[src/rtl/status_value_queue.sv]
// Registered status-value queue with the head fixed at entry 0: push at the tail,
// retire up to MAX_PULL entries from the head, in-place updates that follow the shift.
module status_value_queue #(
    parameter int WIDTH    = 4,
    parameter int DEPTH    = 8,
    parameter int MAX_PULL = 2,
    localparam int IDX_W   = $clog2(DEPTH),
    localparam int CNT_W   = $clog2(DEPTH + 1),
    localparam int PC_W    = $clog2(MAX_PULL + 1)
) (
    input  logic                   clk_i,
    input  logic                   rst_n_i,
    input  logic                   flush_i,
    input  logic                   push_i,
    input  logic [WIDTH-1:0]       value_i,
    output logic                   push_rdy_o,
    input  logic                   pull_i,
    input  logic [PC_W-1:0]        pull_cnt_i,
    input  logic                   upd_en_i,
    input  logic [IDX_W-1:0]       upd_idx_i,
    input  logic [WIDTH-1:0]       upd_val_i,
    output logic [DEPTH*WIDTH-1:0] vector_o,
    output logic [DEPTH-1:0]       valid_o,
    output logic [CNT_W-1:0]       count_o,
    output logic                   empty_o,
    output logic                   full_o,
    output logic                   push_drop_o,
    output logic                   pull_err_o
);

    logic [WIDTH-1:0] entries_q [DEPTH];
    logic [WIDTH-1:0] entries_d [DEPTH];
    logic [CNT_W-1:0] count_q;
    logic [CNT_W-1:0] count_d;
    logic [DEPTH-1:0] valid_q;
    logic [DEPTH-1:0] valid_d;
    logic             empty_q;
    logic             full_q;
    logic             drop_q;
    logic             err_q;

    logic [CNT_W-1:0] pull_req;
    logic [CNT_W-1:0] pull_eff;
    logic [CNT_W-1:0] remain;
    logic             push_ok;
    logic             upd_hit;
    logic [IDX_W-1:0] upd_slot;
    logic [IDX_W-1:0] push_slot;
    logic             drop_d;
    logic             err_d;

    // Effective pull is clamped to the live count so the shift can never wrap.
    always_comb begin
        pull_req   = CNT_W'(pull_cnt_i);
        pull_eff   = '0;
        if (pull_i) begin
            pull_eff = (pull_req < count_q) ? pull_req : count_q;
        end
        remain     = count_q - pull_eff;
        push_rdy_o = remain < CNT_W'(DEPTH);
        push_ok    = push_i & push_rdy_o & ~flush_i;
        drop_d     = push_i & ~push_rdy_o & ~flush_i;
        err_d      = pull_i & ~flush_i & (pull_req > count_q);
        upd_hit    = upd_en_i & (CNT_W'(upd_idx_i) < count_q) & (CNT_W'(upd_idx_i) >= pull_eff);
        upd_slot   = upd_idx_i - pull_eff[IDX_W-1:0];
        push_slot  = remain[IDX_W-1:0];
        count_d    = push_ok ? remain + CNT_W'(1) : remain;
    end

    // Shift survivors toward the head, then layer the update and the push on top.
    // The update slot is always below the push slot, so the two never collide.
    always_comb begin
        for (int j = 0; j < DEPTH; j++) begin
            entries_d[j] = '0;
            if (CNT_W'(j) < remain) begin
                entries_d[j] = entries_q[IDX_W'(j) + pull_eff[IDX_W-1:0]];
            end
        end
        if (upd_hit) begin
            entries_d[upd_slot] = upd_val_i;
        end
        if (push_ok) begin
            entries_d[push_slot] = value_i;
        end
    end

    always_comb begin
        valid_d = '0;
        for (int i = 0; i < DEPTH; i++) begin
            valid_d[i] = CNT_W'(i) < count_d;
        end
    end

    always_ff @(posedge clk_i) begin
        if (!rst_n_i || flush_i) begin
            for (int i = 0; i < DEPTH; i++) begin
                entries_q[i] <= '0;
            end
            count_q <= '0;
            valid_q <= '0;
            empty_q <= 1'b1;
            full_q  <= 1'b0;
            drop_q  <= 1'b0;
            err_q   <= 1'b0;
        end else begin
            for (int i = 0; i < DEPTH; i++) begin
                entries_q[i] <= entries_d[i];
            end
            count_q <= count_d;
            valid_q <= valid_d;
            empty_q <= (count_d == '0);
            full_q  <= (count_d == CNT_W'(DEPTH));
            drop_q  <= drop_d;
            err_q   <= err_d;
        end
    end

    always_comb begin
        vector_o = '0;
        for (int i = 0; i < DEPTH; i++) begin
            vector_o[i*WIDTH +: WIDTH] = entries_q[i];
        end
    end

    assign valid_o     = valid_q;
    assign count_o     = count_q;
    assign empty_o     = empty_q;
    assign full_o      = full_q;
    assign push_drop_o = drop_q;
    assign pull_err_o  = err_q;

endmodule

[config.mk]
export PLATFORM = ihp-sg13g2
export DESIGN_NAME = status_value_queue
export DESIGN_NICKNAME = d
export VERILOG_FILES = /design/src/rtl/status_value_queue.sv
export SDC_FILE = /design/constraint.sdc
export NUM_CORES = 1
export LEC_CHECK = 0
export ABC_AREA = 1
export ABC_CLOCK_PERIOD_IN_PS = 1570
export BUFFER_PORTS_ARGS = -buffer_cell sg13g2_buf_1
export CAP_MARGIN = 20
export CORE_ASPECT_RATIO = 1.2
export CORE_MARGIN = 20
export CORE_UTILIZATION = 54
export CTS_BUF_LIST = sg13g2_buf_2
export CTS_CLUSTER_DIAMETER = 120
export CTS_CLUSTER_SIZE = 7
export DETAILED_ROUTE_END_ITERATION = 8
export MAX_ROUTING_LAYER = Metal4
export PLACE_DENSITY = 0.82
export SYNTH_ARGS = -nofsm -noshare
export SYNTH_HDL_FRONTEND = slang
export SYNTH_SLANG_ARGS = --single-unit
[constraint.sdc]
create_clock -name clk_i -period 1.57 [get_ports clk_i]
set_input_delay 0.314 -clock clk_i [delete_from_list [all_inputs] [get_ports clk_i]]
set_output_delay 0.314 -clock clk_i [all_outputs]
set_load 0.01 [all_outputs]
==> results of run 1 <==
what timing repair did:
| action | 4_1_cts | 5_1_grt |
|---|---|---|
| endpoints found under the setup margin | 46 | 47 |
| pin swaps | 46 | 64 |
| setup buffers | 51 | 20 |
| resized for setup | 77 | 107 |
| endpoints found under the hold margin | 0 | 0 |
layout by cell type (no fill, tap or decap), types with 43 or more instances in the layout:
cell type	count
sg13g2_nand2_2	54
sg13g2_o21ai_1	47
sg13g2_dfrbpq_1	45
sg13g2_nor2_1	49
sg13g2_buf_1	200
sg13g2_buf_2	47
sg13g2_nor2_2	57
sg13g2_nand3_1	43
sg13g2_tiehi	47
sg13g2_nand2_1	75
per-stage QoR:
step / instances / utilization, % / TNS [ns]
detailed placement: 807 / 71.6 / -11.13
global route: 883 / 83.8 / -13.59
global placement: 807 / 71.6 / -8.44
floorplan: 623 / - / 0
CTS: 866 / 78.3 / -2.80
finish: 883 / 83.8 / -9.64
worst max-delay path, cell delays in order (launching register included):
cell and delay [ns]:
sg13g2_dfrbpq_2 0.23, sg13g2_buf_2 0.09, sg13g2_nor2_2 0.06, sg13g2_inv_2 0.04, sg13g2_o21ai_1 0.06, sg13g2_nand2_2 0.08, sg13g2_buf_2 0.10, sg13g2_nand2_2 0.04
sg13g2_nand3_1 0.12, sg13g2_nand2_2 0.08, sg13g2_buf_2 0.09, sg13g2_nand2_2 0.08, sg13g2_buf_1 0.09, sg13g2_nor2_2 0.14, sg13g2_nand2_2 0.16, sg13g2_nor2_1 0.15
sg13g2_nor2_1 0.10, sg13g2_a21oi_2 0.08
kinds of logic (layout without fill, tap and decap cells):
group | after synthesis | in the layout
AO/OA/AOI/OAI | 110 | 110
XOR/XNOR | 2 | 2
other | 1 | 47
AND/OR/NAND/NOR | 340 | 340
multiplexers | 1 | 1
flip-flops | 47 | 47
buffers and inverters | 76 | 336
power groups by stage:
stage	Clock, uW	Combinational [uW]	Sequential (uW)
floorplan	0	136	1650
finish	389	339	1610
CTS	396	287	1610
global placement	0	247	1650
global route	448	362	1610
detailed placement	0	254	1650
sequential cells by signal, summed over array words and instances, names as in the netlist:
| name | count |
|---|---|
| full_o | 1 |
| count_o | 4 |
| pull_err_o | 1 |
| empty_o | 1 |
| entries_q | 32 |
| valid_o | 7 |
| push_drop_o | 1 |
final cells by class:
class / instances / area, sq um / area share [%]
clock inverter: 1 / 5.44 / 0.0542
inverter: 52 / 336 / 3.34
timing repair buffer: 274 / 2520 / 25.1
clock buffer: 9 / 81.6 / 0.813
sequential: 47 / 2310 / 23.0
multi-input combinational: 453 / 4450 / 44.3
tie: 47 / 341 / 3.40
worst max-delay path by stage:
stage / start / to / slack [ns] / depth (start not counted)
after floorplan: pull_cnt_i[1] / entries_q[6][0]$_SDFF_PP0_ / 0.0003 / 15
after global placement: pull_cnt_i[0] / entries_q[4][0]$_SDFF_PP0_ / -0.25 / 17
after detailed placement: pull_cnt_i[1] / entries_q[4][0]$_SDFF_PP0_ / -0.31 / 18
after CTS: count_o[1]$_SDFF_PP0_ / push_rdy_o / -0.12 / 11
after global routing: count_o[1]$_SDFF_PP0_ / entries_q[2][3]$_SDFF_PP0_ / -0.44 / 17
final: count_o[1]$_SDFF_PP0_ / entries_q[2][3]$_SDFF_PP0_ / -0.36 / 17
metal layers:
metal	vias up	GRT usage, %	part of all wire [%]
Metal1	2493	-	-
Metal3	528	15.4	37
Metal4	0	0.841	16
Metal2	2457	31.7	47
Metal5	-	-	0
==> metrics.json, run 1 <==
{
  "globalRouteTotalUtil": {"value": 15.9, "unit": "%"},
  "r2r-start": {"value": "count_o[1]$_SDFF_PP0_"},
  "fillCellCount": {"value": 447},
  "max_clock_freq": {"value": 519, "unit": "MHz"},
  "route.detailed.vias_per_inst": {"value": 6.20},
  "dr_total_vias": {"value": 5478},
  "antenna_violations_before_repair": {"value": 0},
  "grt_max_degree": {"value": 9},
  "floorplan.die.height": {"value": 163, "unit": "um"},
  "ctsHtreeMaxLevel": {"value": 3},
  "placementRows": {"value": 31},
  "cts.root.buffer_cell": {"value": "sg13g2_buf_2"},
  "placed_area": {"value": 8570, "unit": "sq um"},
  "n_antenna_cell": {"value": 0},
  "run_status": {"value": "finished with violations"},
  "fin_nets": {"value": 903},
  "syn_avg_cell_area": {"value": 11.8, "unit": "sq um"},
  "dr_wl_metal3": {"value": 8210, "unit": "um"},
  "synth-xor-area-share": {"value": 0.427, "unit": "%"},
  "worst-r2r-setup-slack": {"value": -0.36, "unit": "ns"},
  "worst_hold_slack": {"value": 0.225, "unit": "ns"},
  "place_hpwl": {"value": 15000, "unit": "um"},
  "crit_path_category": {"value": "flip-flop to flip-flop"},
  "worst_setup_path_start_kind": {"value": "flip-flop"},
  "max-cap-violations": {"value": 0},
  "initialDrtViolationCount": {"value": 552},
  "crit_required": {"value": 1.72, "unit": "ns"},
  "first_pass_iters": {"value": 5},
  "drcViolationCount": {"value": 0},
  "cellPowerDensity": {"value": 233, "unit": "nW/um^2"},
  "worst_max_slew_pin_slew": {"value": 0.245, "unit": "ns"},
  "cts.clk_slew.worst_paths": {"value": 0.08, "unit": "ns"},
  "classification_of_the_worst_slack_hold_path": {"value": "input port to flip-flop"},
  "leakage_dissipation": {"value": 0.200, "unit": "uW"},
  "clk_latency": {"value": 0.28, "unit": "ns"},
  "violations": {"value": "negative setup slack"},
  "io_buffer_count": {"value": 67},
  "yosys.area.top_type": {"value": "sg13g2_dfrbpq_1"},
  "yosys_most_used_dff": {"value": "sg13g2_dfrbpq_1"},
  "routed_wire_length_per_instance": {"value": 25.4, "unit": "um"},
  "postLayoutSetupSlackWorst": {"value": -0.358, "unit": "ns"},
  "report.power.total": {"value": 2340, "unit": "uW"},
  "r2r_cells": {"value": 17},
  "route.layer.metal2.wl": {"value": 10600, "unit": "um"},
  "synth_common_cells": {"value": "sg13g2_nand2_1, sg13g2_nor2_1, sg13g2_dfrbpq_1, sg13g2_o21ai_1, sg13g2_nand3_1"},
  "gpl.final_weighted_congestion": {"value": 0.716},
  "synth.most_common_cell": {"value": "sg13g2_nand2_1"},
  "synth_simple_gate_area_share": {"value": 41.0, "unit": "%"},
  "timing_hold_violations_final": {"value": 0},
  "ant_nets": {"value": 0},
  "ir_worst_vdd": {"value": 0.00578, "unit": "V"},
  "period_minus_slack": {"value": 1.93, "unit": "ns"},
  "tritoncts": {"value": "done"},
  "slew_headroom": {"value": 90.2, "unit": "%"},
  "netlist_area": {"value": 6790, "unit": "sq um"},
  "power_frac_comb": {"value": 14.5, "unit": "%"},
  "detailedPlace.worstSlack": {"value": -0.315, "unit": "ns"},
  "synth-compound-area-share": {"value": 15.9, "unit": "%"},
  "grt_first_pass_wirelength": {"value": 29900, "unit": "um"},
  "clockBufferDepth": {"value": 2},
  "switching_power": {"value": 488, "unit": "uW"},
  "chipWidth": {"value": 142, "unit": "um"},
  "cts.sinks": {"value": 47},
  "finalCritPeriodShare": {"value": 123, "unit": "%"},
  "core-area": {"value": 12000, "unit": "sq um"},
  "number_of_global_route_vias_before_repair": {"value": 4581},
  "timing.critical_path.to_type": {"value": "flip-flop"},
  "path_max_fanout": {"value": 6},
  "post-route-cell-area": {"value": 10000, "unit": "sq um"},
  "floorplan.io_pins": {"value": 68},
  "layout_overhead_on_the_synthesized_area": {"value": 47.8, "unit": "%"},
  "power.share.clock": {"value": 16.6, "unit": "%"},
  "post_cts_hold_buffer_count": {"value": 0},
  "worstHoldStart": {"value": "push_i"},
  "setup_violations": {"value": 47},
  "initial_utilization": {"value": 56.7, "unit": "%"},
  "hold_depth": {"value": 3},
  "yosys_register_bits": {"value": 47},
  "internal_pwr_total": {"value": 1850, "unit": "uW"},
  "ys_top_cells_by_area": {"value": "sg13g2_dfrbpq_1, sg13g2_nand2_1, sg13g2_nor2_1"},
  "tapcell.inserted": {"value": 0},
  "power_share_of_the_sequential_group": {"value": 68.9, "unit": "%"},
  "synth_warnings": {"value": 1},
  "worstReg2RegEnd": {"value": "entries_q[2][3]$_SDFF_PP0_"},
  "yosysUniqueCellTypes": {"value": 27},
  "tritoncts.num_buffers": {"value": 9},
  "detailroute.wirelength.metal4": {"value": 3630, "unit": "um"},
  "drv_slew": {"value": 0},
  "number_of_max_fanout_violations_in_the_final_report": {"value": 0},
  "sw_frac_of_total": {"value": 20.8, "unit": "%"},
  "timing.clock.skew": {"value": 0.0132, "unit": "ns"},
  "hold_end": {"value": "push_drop_o$_SDFF_PP0_"},
  "drive_above_1_share": {"value": 29.9, "unit": "%"},
  "synthMuxAreaShare": {"value": 0.267, "unit": "%"},
  "synth_seq_area_share": {"value": 33.9, "unit": "%"},
  "rsz0062_at_grt": {"value": "yes"},
  "routed_wire_length": {"value": 22400, "unit": "um"},
  "data_arrival_time_of_the_critical_path": {"value": 2.08, "unit": "ns"},
  "globalRoute.totalOverflow": {"value": 0},
  "synth_cells": {"value": 577},
  "dominant_combinational_cell_family_by_area_after_synthesis": {"value": "simple AND/OR/NAND/NOR gates"},
  "dieArea": {"value": 23200, "unit": "sq um"},
  "synth_top_area_share": {"value": 33.9, "unit": "%"}
}
Power figures use the tool's default switching activity.
==> inputs of run 2 (changes only) <==
--- a/config.mk
+++ b/config.mk
@@ -5,7 +5,6 @@
 export SDC_FILE = /design/constraint.sdc
 export NUM_CORES = 1
 export LEC_CHECK = 0
-export ABC_AREA = 1
 export ABC_CLOCK_PERIOD_IN_PS = 1570
 export BUFFER_PORTS_ARGS = -buffer_cell sg13g2_buf_1
 export CAP_MARGIN = 20
@@ -17,7 +16,8 @@
 export CTS_CLUSTER_SIZE = 7
 export DETAILED_ROUTE_END_ITERATION = 8
 export MAX_ROUTING_LAYER = Metal4
-export PLACE_DENSITY = 0.82
+export PLACE_DENSITY = 0.81
+export SKIP_CTS_REPAIR_TIMING = 1
 export SYNTH_ARGS = -nofsm -noshare
 export SYNTH_HDL_FRONTEND = slang
 export SYNTH_SLANG_ARGS = --single-unit
==> run 2 against run 1 <==
The flow still finishes with violations (negative setup slack); critical path type unchanged; cell count decreased by 10%; routed wire length up 1.8%; via count decreased by 1.2%; worst hold slack better by 0.0023 ns; die area increased by 7.4%; largest power group unchanged; design area decreased by 0.88%; utilization shrank 9.3 points; count of clock-buffer cells in the layout did not move.
==> metrics.json, run 2 <==
{
  "route.layer.metal2.wl": {"value": 10100, "unit": "um", "change": "was 10,600 um"},
  "worst_max_slew_pin_slew": {"value": 0.321, "unit": "ns", "change": "was 0.245 ns"},
  "synth-xor-area-share": {"value": 0.582, "unit": "%", "change": "was 0.427%"},
  "switching_power": {"value": 456, "unit": "uW", "change": "was 488 uW"},
  "gpl.final_weighted_congestion": {"value": 0.721, "change": "was 0.716"},
  "cts.clk_slew.worst_paths": {"value": 0.10, "unit": "ns", "change": "was 0.08 ns"},
  "critical_path_cell_list": {"value": "buf_1 -> nor3_2 -> buf_1 -> a21oi_2 -> o21ai_1 -> buf_2 -> buf_1 -> a221oi_1 -> buf_2 -> buf_1 -> nor3_2 -> nand2_1 -> nand2_1", "change": "was buf_2 -> nor2_2 -> inv_2 -> o21ai_1 -> nand2_2 -> buf_2 -> nand2_2 -> nand3_1 -> nand2_2 -> buf_2 -> nand2_2 -> buf_1 -> nor2_2 -> nand2_2 -> nor2_1 -> nor2_1 -> a21oi_2"},
  "path_max_fanout": {"value": 6, "change": "unchanged"},
  "timing.clock.skew": {"value": 0.0314, "unit": "ns", "change": "was 0.0132 ns"},
  "sw_frac_of_total": {"value": 20.0, "unit": "%", "change": "was 20.8%"},
  "synthMuxAreaShare": {"value": 15.7, "unit": "%", "change": "was 0.267%"},
  "synth_warnings": {"value": 1, "change": "unchanged"},
  "floorplan.io_pins": {"value": 68, "change": "unchanged"},
  "final_common_cell": {"value": "sg13g2_buf_1", "change": "unchanged"},
  "timing.critical_path.to_type": {"value": "flip-flop", "change": "unchanged"},
  "n_antenna_cell": {"value": 0, "change": "unchanged"},
  "top_register": {"value": "entries_q", "change": "unchanged"},
  "fin_nets": {"value": 815, "change": "was 903"},
  "worst_setup_path_start_kind": {"value": "flip-flop", "change": "unchanged"},
  "number_of_max_fanout_violations_in_the_final_report": {"value": 0, "change": "unchanged"},
  "route.detailed.vias_per_inst": {"value": 6.81, "change": "was 6.20"},
  "clockBufferDepth": {"value": 2, "change": "unchanged"},
  "synth_common_cells": {"value": "sg13g2_mux2_1, sg13g2_dfrbpq_1, sg13g2_a21oi_1, sg13g2_nand2_1, sg13g2_nor2_1", "change": "was sg13g2_nand2_1, sg13g2_nor2_1, sg13g2_dfrbpq_1, sg13g2_o21ai_1, sg13g2_nand3_1"},
  "antenna_violations_before_repair": {"value": 0, "change": "unchanged"},
  "chipWidth": {"value": 147, "unit": "um", "change": "was 142 um"},
  "setup-tns-final": {"value": -0.955, "unit": "ns", "change": "was -9.64 ns"},
  "number_of_global_route_vias_before_repair": {"value": 4791, "change": "was 4,581"},
  "post-route-cell-area": {"value": 9960, "unit": "sq um", "change": "was 10,000 sq um"},
  "max_clock_freq": {"value": 595, "unit": "MHz", "change": "was 519 MHz"},
  "drcViolationCount": {"value": 0, "change": "unchanged"},
  "finalCritPeriodShare": {"value": 107, "unit": "%", "change": "was 123%"},
  "yosys.area.top_type": {"value": "sg13g2_dfrbpq_1", "change": "unchanged"},
  "crit_required": {"value": 1.72, "unit": "ns", "change": "about the same"},
  "placementRows": {"value": 33, "change": "was 31"},
  "io_buffer_count": {"value": 67, "change": "unchanged"},
  "crit_path_category": {"value": "flip-flop to flip-flop", "change": "unchanged"},
  "ctsHtreeMaxLevel": {"value": 3, "change": "unchanged"},
  "worst-r2r-setup-slack": {"value": -0.11, "unit": "ns", "change": "was -0.36 ns"},
  "internal_pwr_total": {"value": 1820, "unit": "uW", "change": "was 1850 uW"},
  "ant_nets": {"value": 0, "change": "unchanged"},
  "yosys_register_bits": {"value": 47, "change": "unchanged"},
  "violations": {"value": "negative setup slack", "change": "unchanged"},
  "cellPowerDensity": {"value": 229, "unit": "nW/um^2", "change": "was 233 nW/um^2"},
  "grt_first_pass_wirelength": {"value": 32700, "unit": "um", "change": "was 29,900 um"},
  "dr_wl_metal3": {"value": 9040, "unit": "um", "change": "was 8210 um"},
  "postLayoutSetupSlackWorst": {"value": -0.111, "unit": "ns", "change": "was -0.358 ns"},
  "clk_latency": {"value": 0.29, "unit": "ns", "change": "was 0.28 ns"},
  "placed_area": {"value": 9120, "unit": "sq um", "change": "was 8570 sq um"},
  "layout_common_cells": {"value": "sg13g2_buf_1, sg13g2_buf_2, sg13g2_mux2_1, sg13g2_tiehi, sg13g2_dfrbpq_1", "change": "was sg13g2_buf_1, sg13g2_nand2_1, sg13g2_nor2_2, sg13g2_nand2_2, sg13g2_nor2_1"},
  "detailedPlace.worstSlack": {"value": -0.228, "unit": "ns", "change": "was -0.315 ns"},
  "routed_wire_length": {"value": 22800, "unit": "um", "change": "was 22,400 um"},
  "first_pass_iters": {"value": 5, "change": "unchanged"},
  "power.share.clock": {"value": 18.1, "unit": "%", "change": "was 16.6%"},
  "yosysUniqueCellTypes": {"value": 37, "change": "was 27"},
  "synth.most_common_cell": {"value": "sg13g2_mux2_1", "change": "was sg13g2_nand2_1"},
  "routed_wire_length_per_instance": {"value": 28.7, "unit": "um", "change": "was 25.4 um"},
  "run_status": {"value": "finished with violations", "change": "unchanged"},
  "crit_path_frequent_cell": {"value": "sg13g2_buf_1", "change": "was sg13g2_nand2_2"},
  "power_frac_comb": {"value": 11.5, "unit": "%", "change": "was 14.5%"},
  "floorplan.die.height": {"value": 169, "unit": "um", "change": "was 163 um"},
  "setup_violations": {"value": 24, "change": "was 47"},
  "dr_total_vias": {"value": 5411, "change": "was 5,478"},
  "drv_slew": {"value": 0, "change": "unchanged"},
  "tritoncts": {"value": "done", "change": "unchanged"},
  "dieArea": {"value": 24900, "unit": "sq um", "change": "was 23,200 sq um"},
  "dominant_combinational_cell_family_by_area_after_synthesis": {"value": "simple AND/OR/NAND/NOR gates", "change": "unchanged"},
  "synth_simple_gate_area_share": {"value": 24.6, "unit": "%", "change": "was 41.0%"},
  "slew_headroom": {"value": 87.2, "unit": "%", "change": "was 90.2%"},
  "yosys_most_used_dff": {"value": "sg13g2_dfrbpq_1", "change": "unchanged"},
  "tritoncts.num_buffers": {"value": 9, "change": "unchanged"},
  "max-cap-violations": {"value": 0, "change": "unchanged"},
  "ir_worst_vdd": {"value": 0.00302, "unit": "V", "change": "was 0.00578 V"},
  "grt_max_degree": {"value": 9, "change": "unchanged"},
  "detailroute.wirelength.metal4": {"value": 3680, "unit": "um", "change": "was 3630 um"},
  "tapcell.inserted": {"value": 0, "change": "unchanged"},
  "drive_above_1_share": {"value": 19.0, "unit": "%", "change": "was 29.9%"},
  "period_minus_slack": {"value": 1.68, "unit": "ns", "change": "was 1.93 ns"},
  "synth_cells": {"value": 521, "change": "was 577"},
  "cts.sinks": {"value": 47, "change": "unchanged"},
  "power_share_of_the_sequential_group": {"value": 70.5, "unit": "%", "change": "was 68.9%"},
  "leakage_dissipation": {"value": 0.271, "unit": "uW", "change": "was 0.200 uW"},
  "rsz0062_at_grt": {"value": "yes", "change": "unchanged"},
  "syn_avg_cell_area": {"value": 14.4, "unit": "sq um", "change": "was 11.8 sq um"},
  "globalRouteTotalUtil": {"value": 16.2, "unit": "%", "change": "was 15.9%"},
  "timing_hold_violations_final": {"value": 0, "change": "unchanged"},
  "layout_overhead_on_the_synthesized_area": {"value": 33.1, "unit": "%", "change": "was 47.8%"},
  "crit_path_max_incr_delay": {"value": 0.25, "unit": "ns", "change": "was 0.23 ns"},
  "classification_of_the_worst_slack_hold_path": {"value": "input port to flip-flop", "change": "unchanged"},
  "worst_hold_slack": {"value": 0.227, "unit": "ns", "change": "was 0.225 ns"},
  "core-area": {"value": 13400, "unit": "sq um", "change": "was 12,000 sq um"},
  "initialDrtViolationCount": {"value": 619, "change": "was 552"},
  "synth_top_area_share": {"value": 30.8, "unit": "%", "change": "was 33.9%"},
  "netlist_area": {"value": 7480, "unit": "sq um", "change": "was 6790 sq um"},
  "globalRoute.totalOverflow": {"value": 0, "change": "unchanged"},
  "synth-compound-area-share": {"value": 19.3, "unit": "%", "change": "was 15.9%"},
  "cts.root.buffer_cell": {"value": "sg13g2_buf_2", "change": "unchanged"},
  "ys_top_cells_by_area": {"value": "sg13g2_dfrbpq_1, sg13g2_mux2_1, sg13g2_a21oi_1", "change": "was sg13g2_dfrbpq_1, sg13g2_nand2_1, sg13g2_nor2_1"},
  "place_hpwl": {"value": 16900, "unit": "um", "change": "was 15,000 um"},
  "initial_utilization": {"value": 56.0, "unit": "%", "change": "was 56.7%"},
  "critical_path.slowest_cell": {"value": "sg13g2_dfrbpq_2", "change": "unchanged"},
  "synth_seq_area_share": {"value": 30.8, "unit": "%", "change": "was 33.9%"},
  "largest_register_ffs": {"value": 32, "change": "unchanged"},
  "data_arrival_time_of_the_critical_path": {"value": 1.83, "unit": "ns", "change": "was 2.08 ns"}
}
==> run 2: changes by cell type after synthesis, sizes merged, moves of 11 or more <==
cell    before  now
a21o         0   16
a221oi       1   14
a22oi       17   30
and2         1   12
buf         24   53
inv         52   23
mux2         1   52
nand2      129   39
nand3       43   32
nor2       106   34
nor3        33   13
nor4         0   13
o21ai       47   31
==> run 2: kinds of logic after synthesis <==
family / after synthesis
AO/OA/AOI/OAI: 136
XOR/XNOR: 3
buffers and inverters: 76
flip-flops: 47
multiplexers: 58
other: 1
AND/OR/NAND/NOR: 200
==> run 2: routing by layer <==
metal	GRT usage [%]	vias up	part of all wire, %
Metal1	-	2430	-
Metal2	30.3	2402	44
Metal3	16.1	579	40
Metal4	2.10	0	16
Metal5	-	-	0
==> run 2: final timing paths <==
check                             start                    endpoint  cells past startpoint
setup / recovery  count_o[0]$_SDFF_PP0_  entries_q[2][0]$_SDFF_PP0_                     13
hold / removal                   push_i      push_drop_o$_SDFF_PP0_                      3
hold reg to reg   count_o[3]$_SDFF_PP0_           full_o$_SDFF_PP0_                      3
setup reg to reg  count_o[0]$_SDFF_PP0_  entries_q[2][0]$_SDFF_PP0_                     13
==> run 2: power by group through the flow <==
stage                     logic, uW  registers (uW)  clock network [uW]
after floorplan                 134            1640                   0
after global placement          217            1640                   0
after detailed placement        223            1640                   0
after CTS                       224            1600                 409
after global routing            280            1600                 458
final                           261            1600                 412
==> run 2: stage by stage <==
| stage | util, % | power (uW) | std cells |
|---|---|---|---|
| 4_1_cts | 68.9 | 2240 | 749 |
| 3_3_place_gp | 68.3 | 1860 | 739 |
| 5_1_grt | 74.6 | 2340 | 795 |
| 2_1_floorplan | - | 1780 | 567 |
| 6_report | 74.6 | 2280 | 795 |
| 3_5_place_dp | 68.3 | 1870 | 739 |
==> run 2: cell type report <==
class / count / area (sq um)
fill: 623 / 3400
clock inverter: 1 / 5.44
inverter: 23 / 125
timing repair buffer: 271 / 2360
clock buffer: 9 / 81.6
tie: 47 / 341
multi-input combinational: 397 / 4740
sequential: 47 / 2310
==> run 2: critical path, delay by kind of cell, from the launching register on <==
| kind | cells | cell delay [ns] |
|---|---|---|
| AOI/OAI and AO/OA | 3 | 0.29 |
| buffers and inverters | 6 | 0.58 |
| DFF | 1 | 0.25 |
| and+or+nand+nor | 4 | 0.42 |
==> inputs of run 3 (changes only) <==
--- a/config.mk
+++ b/config.mk
@@ -17,6 +17,7 @@
 export DETAILED_ROUTE_END_ITERATION = 8
 export MAX_ROUTING_LAYER = Metal4
 export PLACE_DENSITY = 0.81
+export REMOVE_ABC_BUFFERS = 1
 export SKIP_CTS_REPAIR_TIMING = 1
 export SYNTH_ARGS = -nofsm -noshare
 export SYNTH_HDL_FRONTEND = slang
==> run 3 against run 2 <==
The run still ends with negative setup slack unresolved; first-iteration DRC count fell by 6.8%; setup slack improved by 0.099 ns; worst hold slack got worse by 0.012 ns; maximum frequency rose by 6.2%; count of clock-buffer cells in the layout did not move; critical path depth fell by 3; critical path type unchanged; highest routed layer unchanged; clock power fell by 5.1%; die area did not move.
==> metrics.json, run 3 (synthesis gave the netlist of run 2 again) <==
{
  "run_status": {"value": "finished with violations", "change": "unchanged"},
  "violations": {"value": "negative setup slack", "change": "unchanged"},
  "detailroute.wirelength.metal4": {"value": 2900, "unit": "um", "change": "was 3680 um"},
  "timing_hold_violations_final": {"value": 0, "change": "unchanged"},
  "hold_depth": {"value": 3, "change": "unchanged"},
  "drcViolationCount": {"value": 0, "change": "unchanged"},
  "floorplan.io_pins": {"value": 68, "change": "unchanged"},
  "number_of_global_route_vias_before_repair": {"value": 4642, "change": "was 4,791"},
  "crit_path_category": {"value": "flip-flop to flip-flop", "change": "unchanged"},
  "r2r_cells": {"value": 10, "change": "was 13"},
  "clk_latency": {"value": 0.28, "unit": "ns", "change": "was 0.29 ns"},
  "crit_required": {"value": 1.71, "unit": "ns", "change": "was 1.72 ns"},
  "tritoncts": {"value": "done", "change": "unchanged"},
  "hold_end": {"value": "push_drop_o$_SDFF_PP0_", "change": "unchanged"},
  "ant_nets": {"value": 0, "change": "unchanged"},
  "cp.buffers_inverters": {"value": 3, "change": "was 6"},
  "gpl.final_weighted_congestion": {"value": 0.726, "change": "was 0.721"},
  "worstReg2RegEnd": {"value": "entries_q[1][1]$_SDFF_PP0_", "change": "was entries_q[2][0]$_SDFF_PP0_"},
  "worst_max_slew_pin_slew": {"value": 0.284, "unit": "ns", "change": "was 0.321 ns"},
  "multiInputGateArea": {"value": 4660, "unit": "sq um", "change": "was 4740 sq um"},
  "tritoncts.num_buffers": {"value": 9, "change": "unchanged"},
  "grtUsagemetal4": {"value": 1.64, "unit": "%", "change": "was 2.10%"},
  "routed_wire_length_per_instance": {"value": 28.3, "unit": "um", "change": "was 28.7 um"},
  "number_of_max_fanout_violations_in_the_final_report": {"value": 0, "change": "unchanged"},
  "route.detailed.vias_per_inst": {"value": 6.78, "change": "was 6.81"},
  "initial_utilization": {"value": 56.0, "unit": "%", "change": "unchanged"},
  "timing.clock.skew": {"value": 0.0221, "unit": "ns", "change": "was 0.0314 ns"},
  "dr_total_vias": {"value": 5183, "change": "was 5,411"},
  "layout_overhead_on_the_synthesized_area": {"value": 29.6, "unit": "%", "change": "was 33.1%"},
  "cts.sinks": {"value": 47, "change": "unchanged"},
  "top_register": {"value": "entries_q", "change": "unchanged"},
  "grt_busiest_layer": {"value": "Metal2", "change": "unchanged"},
  "ir_worst_vdd": {"value": 0.00353, "unit": "V", "change": "was 0.00302 V"},
  "layout_common_cells": {"value": "sg13g2_buf_1, sg13g2_mux2_1, sg13g2_tiehi, sg13g2_buf_2, sg13g2_dfrbpq_1", "change": "was sg13g2_buf_1, sg13g2_buf_2, sg13g2_mux2_1, sg13g2_tiehi, sg13g2_dfrbpq_1"},
  "place_hpwl": {"value": 16700, "unit": "um", "change": "was 16,900 um"},
  "switching_power": {"value": 425, "unit": "uW", "change": "was 456 uW"},
  "crit_path_max_incr_delay": {"value": 0.24, "unit": "ns", "change": "was 0.25 ns"},
  "n_antenna_cell": {"value": 0, "change": "unchanged"},
  "first_pass_iters": {"value": 5, "change": "unchanged"},
  "power_share_of_the_sequential_group": {"value": 71.8, "unit": "%", "change": "was 70.5%"},
  "family_with_the_most_delay_on_the_worst_path": {"value": "simple AND/OR/NAND/NOR gates", "change": "was buffers and inverters"},
  "worstHoldStart": {"value": "push_i", "change": "unchanged"},
  "leakage_dissipation": {"value": 0.285, "unit": "uW", "change": "was 0.271 uW"},
  "drive_above_1_share": {"value": 14.6, "unit": "%", "change": "was 19.0%"},
  "critical_path_cell_count": {"value": 10, "change": "was 13"},
  "chipWidth": {"value": 147, "unit": "um", "change": "unchanged"},
  "timing.critical_path.to_type": {"value": "flip-flop", "change": "unchanged"},
  "data_arrival_time_of_the_critical_path": {"value": 1.72, "unit": "ns", "change": "was 1.83 ns"},
  "final_common_cell": {"value": "sg13g2_buf_1", "change": "unchanged"},
  "max_clock_freq": {"value": 632, "unit": "MHz", "change": "was 595 MHz"},
  "worst-r2r-setup-slack": {"value": -0.01, "unit": "ns", "change": "was -0.11 ns"},
  "worst_setup_path_start_kind": {"value": "flip-flop", "change": "unchanged"},
  "postLayoutCoreUtil": {"value": 72.6, "unit": "%", "change": "was 74.6%"},
  "core-area": {"value": 13400, "unit": "sq um", "change": "unchanged"},
  "setup_violations": {"value": 3, "change": "was 24"},
  "path_max_fanout": {"value": 8, "change": "was 6"},
  "internal_pwr_total": {"value": 1810, "unit": "uW", "change": "was 1820 uW"},
  "grt_first_pass_wirelength": {"value": 32000, "unit": "um", "change": "was 32,700 um"},
  "dieArea": {"value": 24900, "unit": "sq um", "change": "unchanged"},
  "power_frac_comb": {"value": 10.7, "unit": "%", "change": "was 11.5%"},
  "antenna_violations_before_repair": {"value": 0, "change": "unchanged"},
  "ctsHtreeMaxLevel": {"value": 3, "change": "unchanged"},
  "floorplan.die.height": {"value": 169, "unit": "um", "change": "unchanged"},
  "sw_frac_of_total": {"value": 19.0, "unit": "%", "change": "was 20.0%"},
  "cts.root.buffer_cell": {"value": "sg13g2_buf_2", "change": "unchanged"},
  "fillCellCount": {"value": 636, "change": "was 623"},
  "clockBufferDepth": {"value": 2, "change": "unchanged"},
  "critical_path_cell_list": {"value": "nor3_2 -> buf_1 -> and3_2 -> buf_2 -> nor4_2 -> a21oi_2 -> a21oi_2 -> buf_1 -> or4_1 -> a221oi_1", "change": "was buf_1 -> nor3_2 -> buf_1 -> a21oi_2 -> o21ai_1 -> buf_2 -> buf_1 -> a221oi_1 -> buf_2 -> buf_1 -> nor3_2 -> nand2_1 -> nand2_1"},
  "placementRows": {"value": 33, "change": "unchanged"},
  "global_route.usage.metal3": {"value": 15.7, "unit": "%", "change": "was 16.1%"},
  "critical_path.slowest_cell": {"value": "sg13g2_dfrbpq_2", "change": "unchanged"},
  "dr_wl_metal3": {"value": 8540, "unit": "um", "change": "was 9040 um"},
  "routed_wire_length": {"value": 21600, "unit": "um", "change": "was 22,800 um"},
  "globalRouteTotalUtil": {"value": 16.0, "unit": "%", "change": "was 16.2%"},
  "tapcell.inserted": {"value": 0, "change": "unchanged"},
  "rsz0062_at_grt": {"value": "yes", "change": "unchanged"},
  "initialDrtViolationCount": {"value": 577, "change": "was 619"},
  "regArea": {"value": 2310, "unit": "sq um", "change": "unchanged"},
  "io_buffer_count": {"value": 67, "change": "unchanged"},
  "largest_register_ffs": {"value": 32, "change": "unchanged"},
  "cts.clk_slew.worst_paths": {"value": 0.07, "unit": "ns", "change": "was 0.10 ns"},
  "classification_of_the_worst_slack_hold_path": {"value": "input port to flip-flop", "change": "unchanged"},
  "finalCritPeriodShare": {"value": 101, "unit": "%", "change": "was 107%"},
  "cellPowerDensity": {"value": 231, "unit": "nW/um^2", "change": "was 229 nW/um^2"},
  "detailedPlace.worstSlack": {"value": -0.189, "unit": "ns", "change": "was -0.228 ns"},
  "grt_max_degree": {"value": 9, "change": "unchanged"},
  "power.share.clock": {"value": 17.5, "unit": "%", "change": "was 18.1%"},
  "r2r-start": {"value": "count_o[2]$_SDFF_PP0_", "change": "was count_o[0]$_SDFF_PP0_"},
  "max-cap-violations": {"value": 0, "change": "unchanged"},
  "route.layer.metal2.wl": {"value": 10200, "unit": "um", "change": "was 10,100 um"},
  "use_metal2": {"value": 30.7, "unit": "%", "change": "was 30.3%"},
  "slew_headroom": {"value": 88.7, "unit": "%", "change": "was 87.2%"},
  "drv_slew": {"value": 0, "change": "unchanged"},
  "postLayoutSetupSlackWorst": {"value": -0.0124, "unit": "ns", "change": "was -0.111 ns"},
  "globalRoute.totalOverflow": {"value": 0, "change": "unchanged"},
  "fin_nets": {"value": 785, "change": "was 815"},
  "period_minus_slack": {"value": 1.58, "unit": "ns", "change": "was 1.68 ns"}
}
run 3: cell count changes in the layout (fill, tap and decap cells not counted), moves of 5 or more:
cell	previous run	this run
sg13g2_buf_2	66	46
sg13g2_a21oi_1	25	36
sg13g2_a21oi_2	20	9
sg13g2_buf_1	192	183
sg13g2_buf_8	14	5
sg13g2_buf_16	0	5
run 3: how the worst max path moves through the flow:
stage / from / endpoint / slack, ns
2_1_floorplan: count_o[3]$_SDFF_PP0_ / entries_q[3][0]$_SDFF_PP0_ / -0.47
6_report: count_o[2]$_SDFF_PP0_ / entries_q[1][1]$_SDFF_PP0_ / -0.01
3_5_place_dp: pull_cnt_i[0] / entries_q[6][3]$_SDFF_PP0_ / -0.19
5_1_grt: count_o[2]$_SDFF_PP0_ / entries_q[1][1]$_SDFF_PP0_ / -0.1
3_3_place_gp: pull_cnt_i[1] / entries_q[1][3]$_SDFF_PP0_ / -0.14
4_1_cts: count_o[2]$_SDFF_PP0_ / push_rdy_o / -0.14
run 3: power by group through the flow:
stage	Clock, uW	Combinational, uW	Sequential (uW)
final	391	240	1610
after global routing	439	259	1600
after CTS	397	213	1610
after detailed placement	0	212	1640
after global placement	0	207	1640
after floorplan	0	105	1640
run 3: layout make-up:
class / count / area share [%]
multi-input cells: 397 / 48.1
tie cells: 47 / 3.52
repair buffers: 241 / 22.4
clock inverters: 1 / 0.0561
inverters: 23 / 1.29
flip-flops and latches: 47 / 23.8
clock buffers: 9 / 0.842
run 3: metrics by stage:
step	hold slack [ns]	cell area, sq um	total power [uW]	cells	TNS, ns
CTS	0.199	9150	2220	739	-0.544
detailed placement	0.489	9060	1860	729	-4.31
global route	0.186	9700	2300	765	-1.58
floorplan	0.408	7270	1750	514	-10.32
finish	0.215	9700	2240	765	-0.0242
global placement	0.488	9060	1850	729	-2.06
run 3: routing by layer:
layer,up-vias,share of wire [%]
Metal2,2330,47
Metal5,-,0
Metal1,2367,-
Metal4,0,13
Metal3,486,39
run 3: tightest hold or removal path: cells and delay by family:
family	cells	cell delay, ns
buf+inv	2	0.09
simple gates	1	0.04
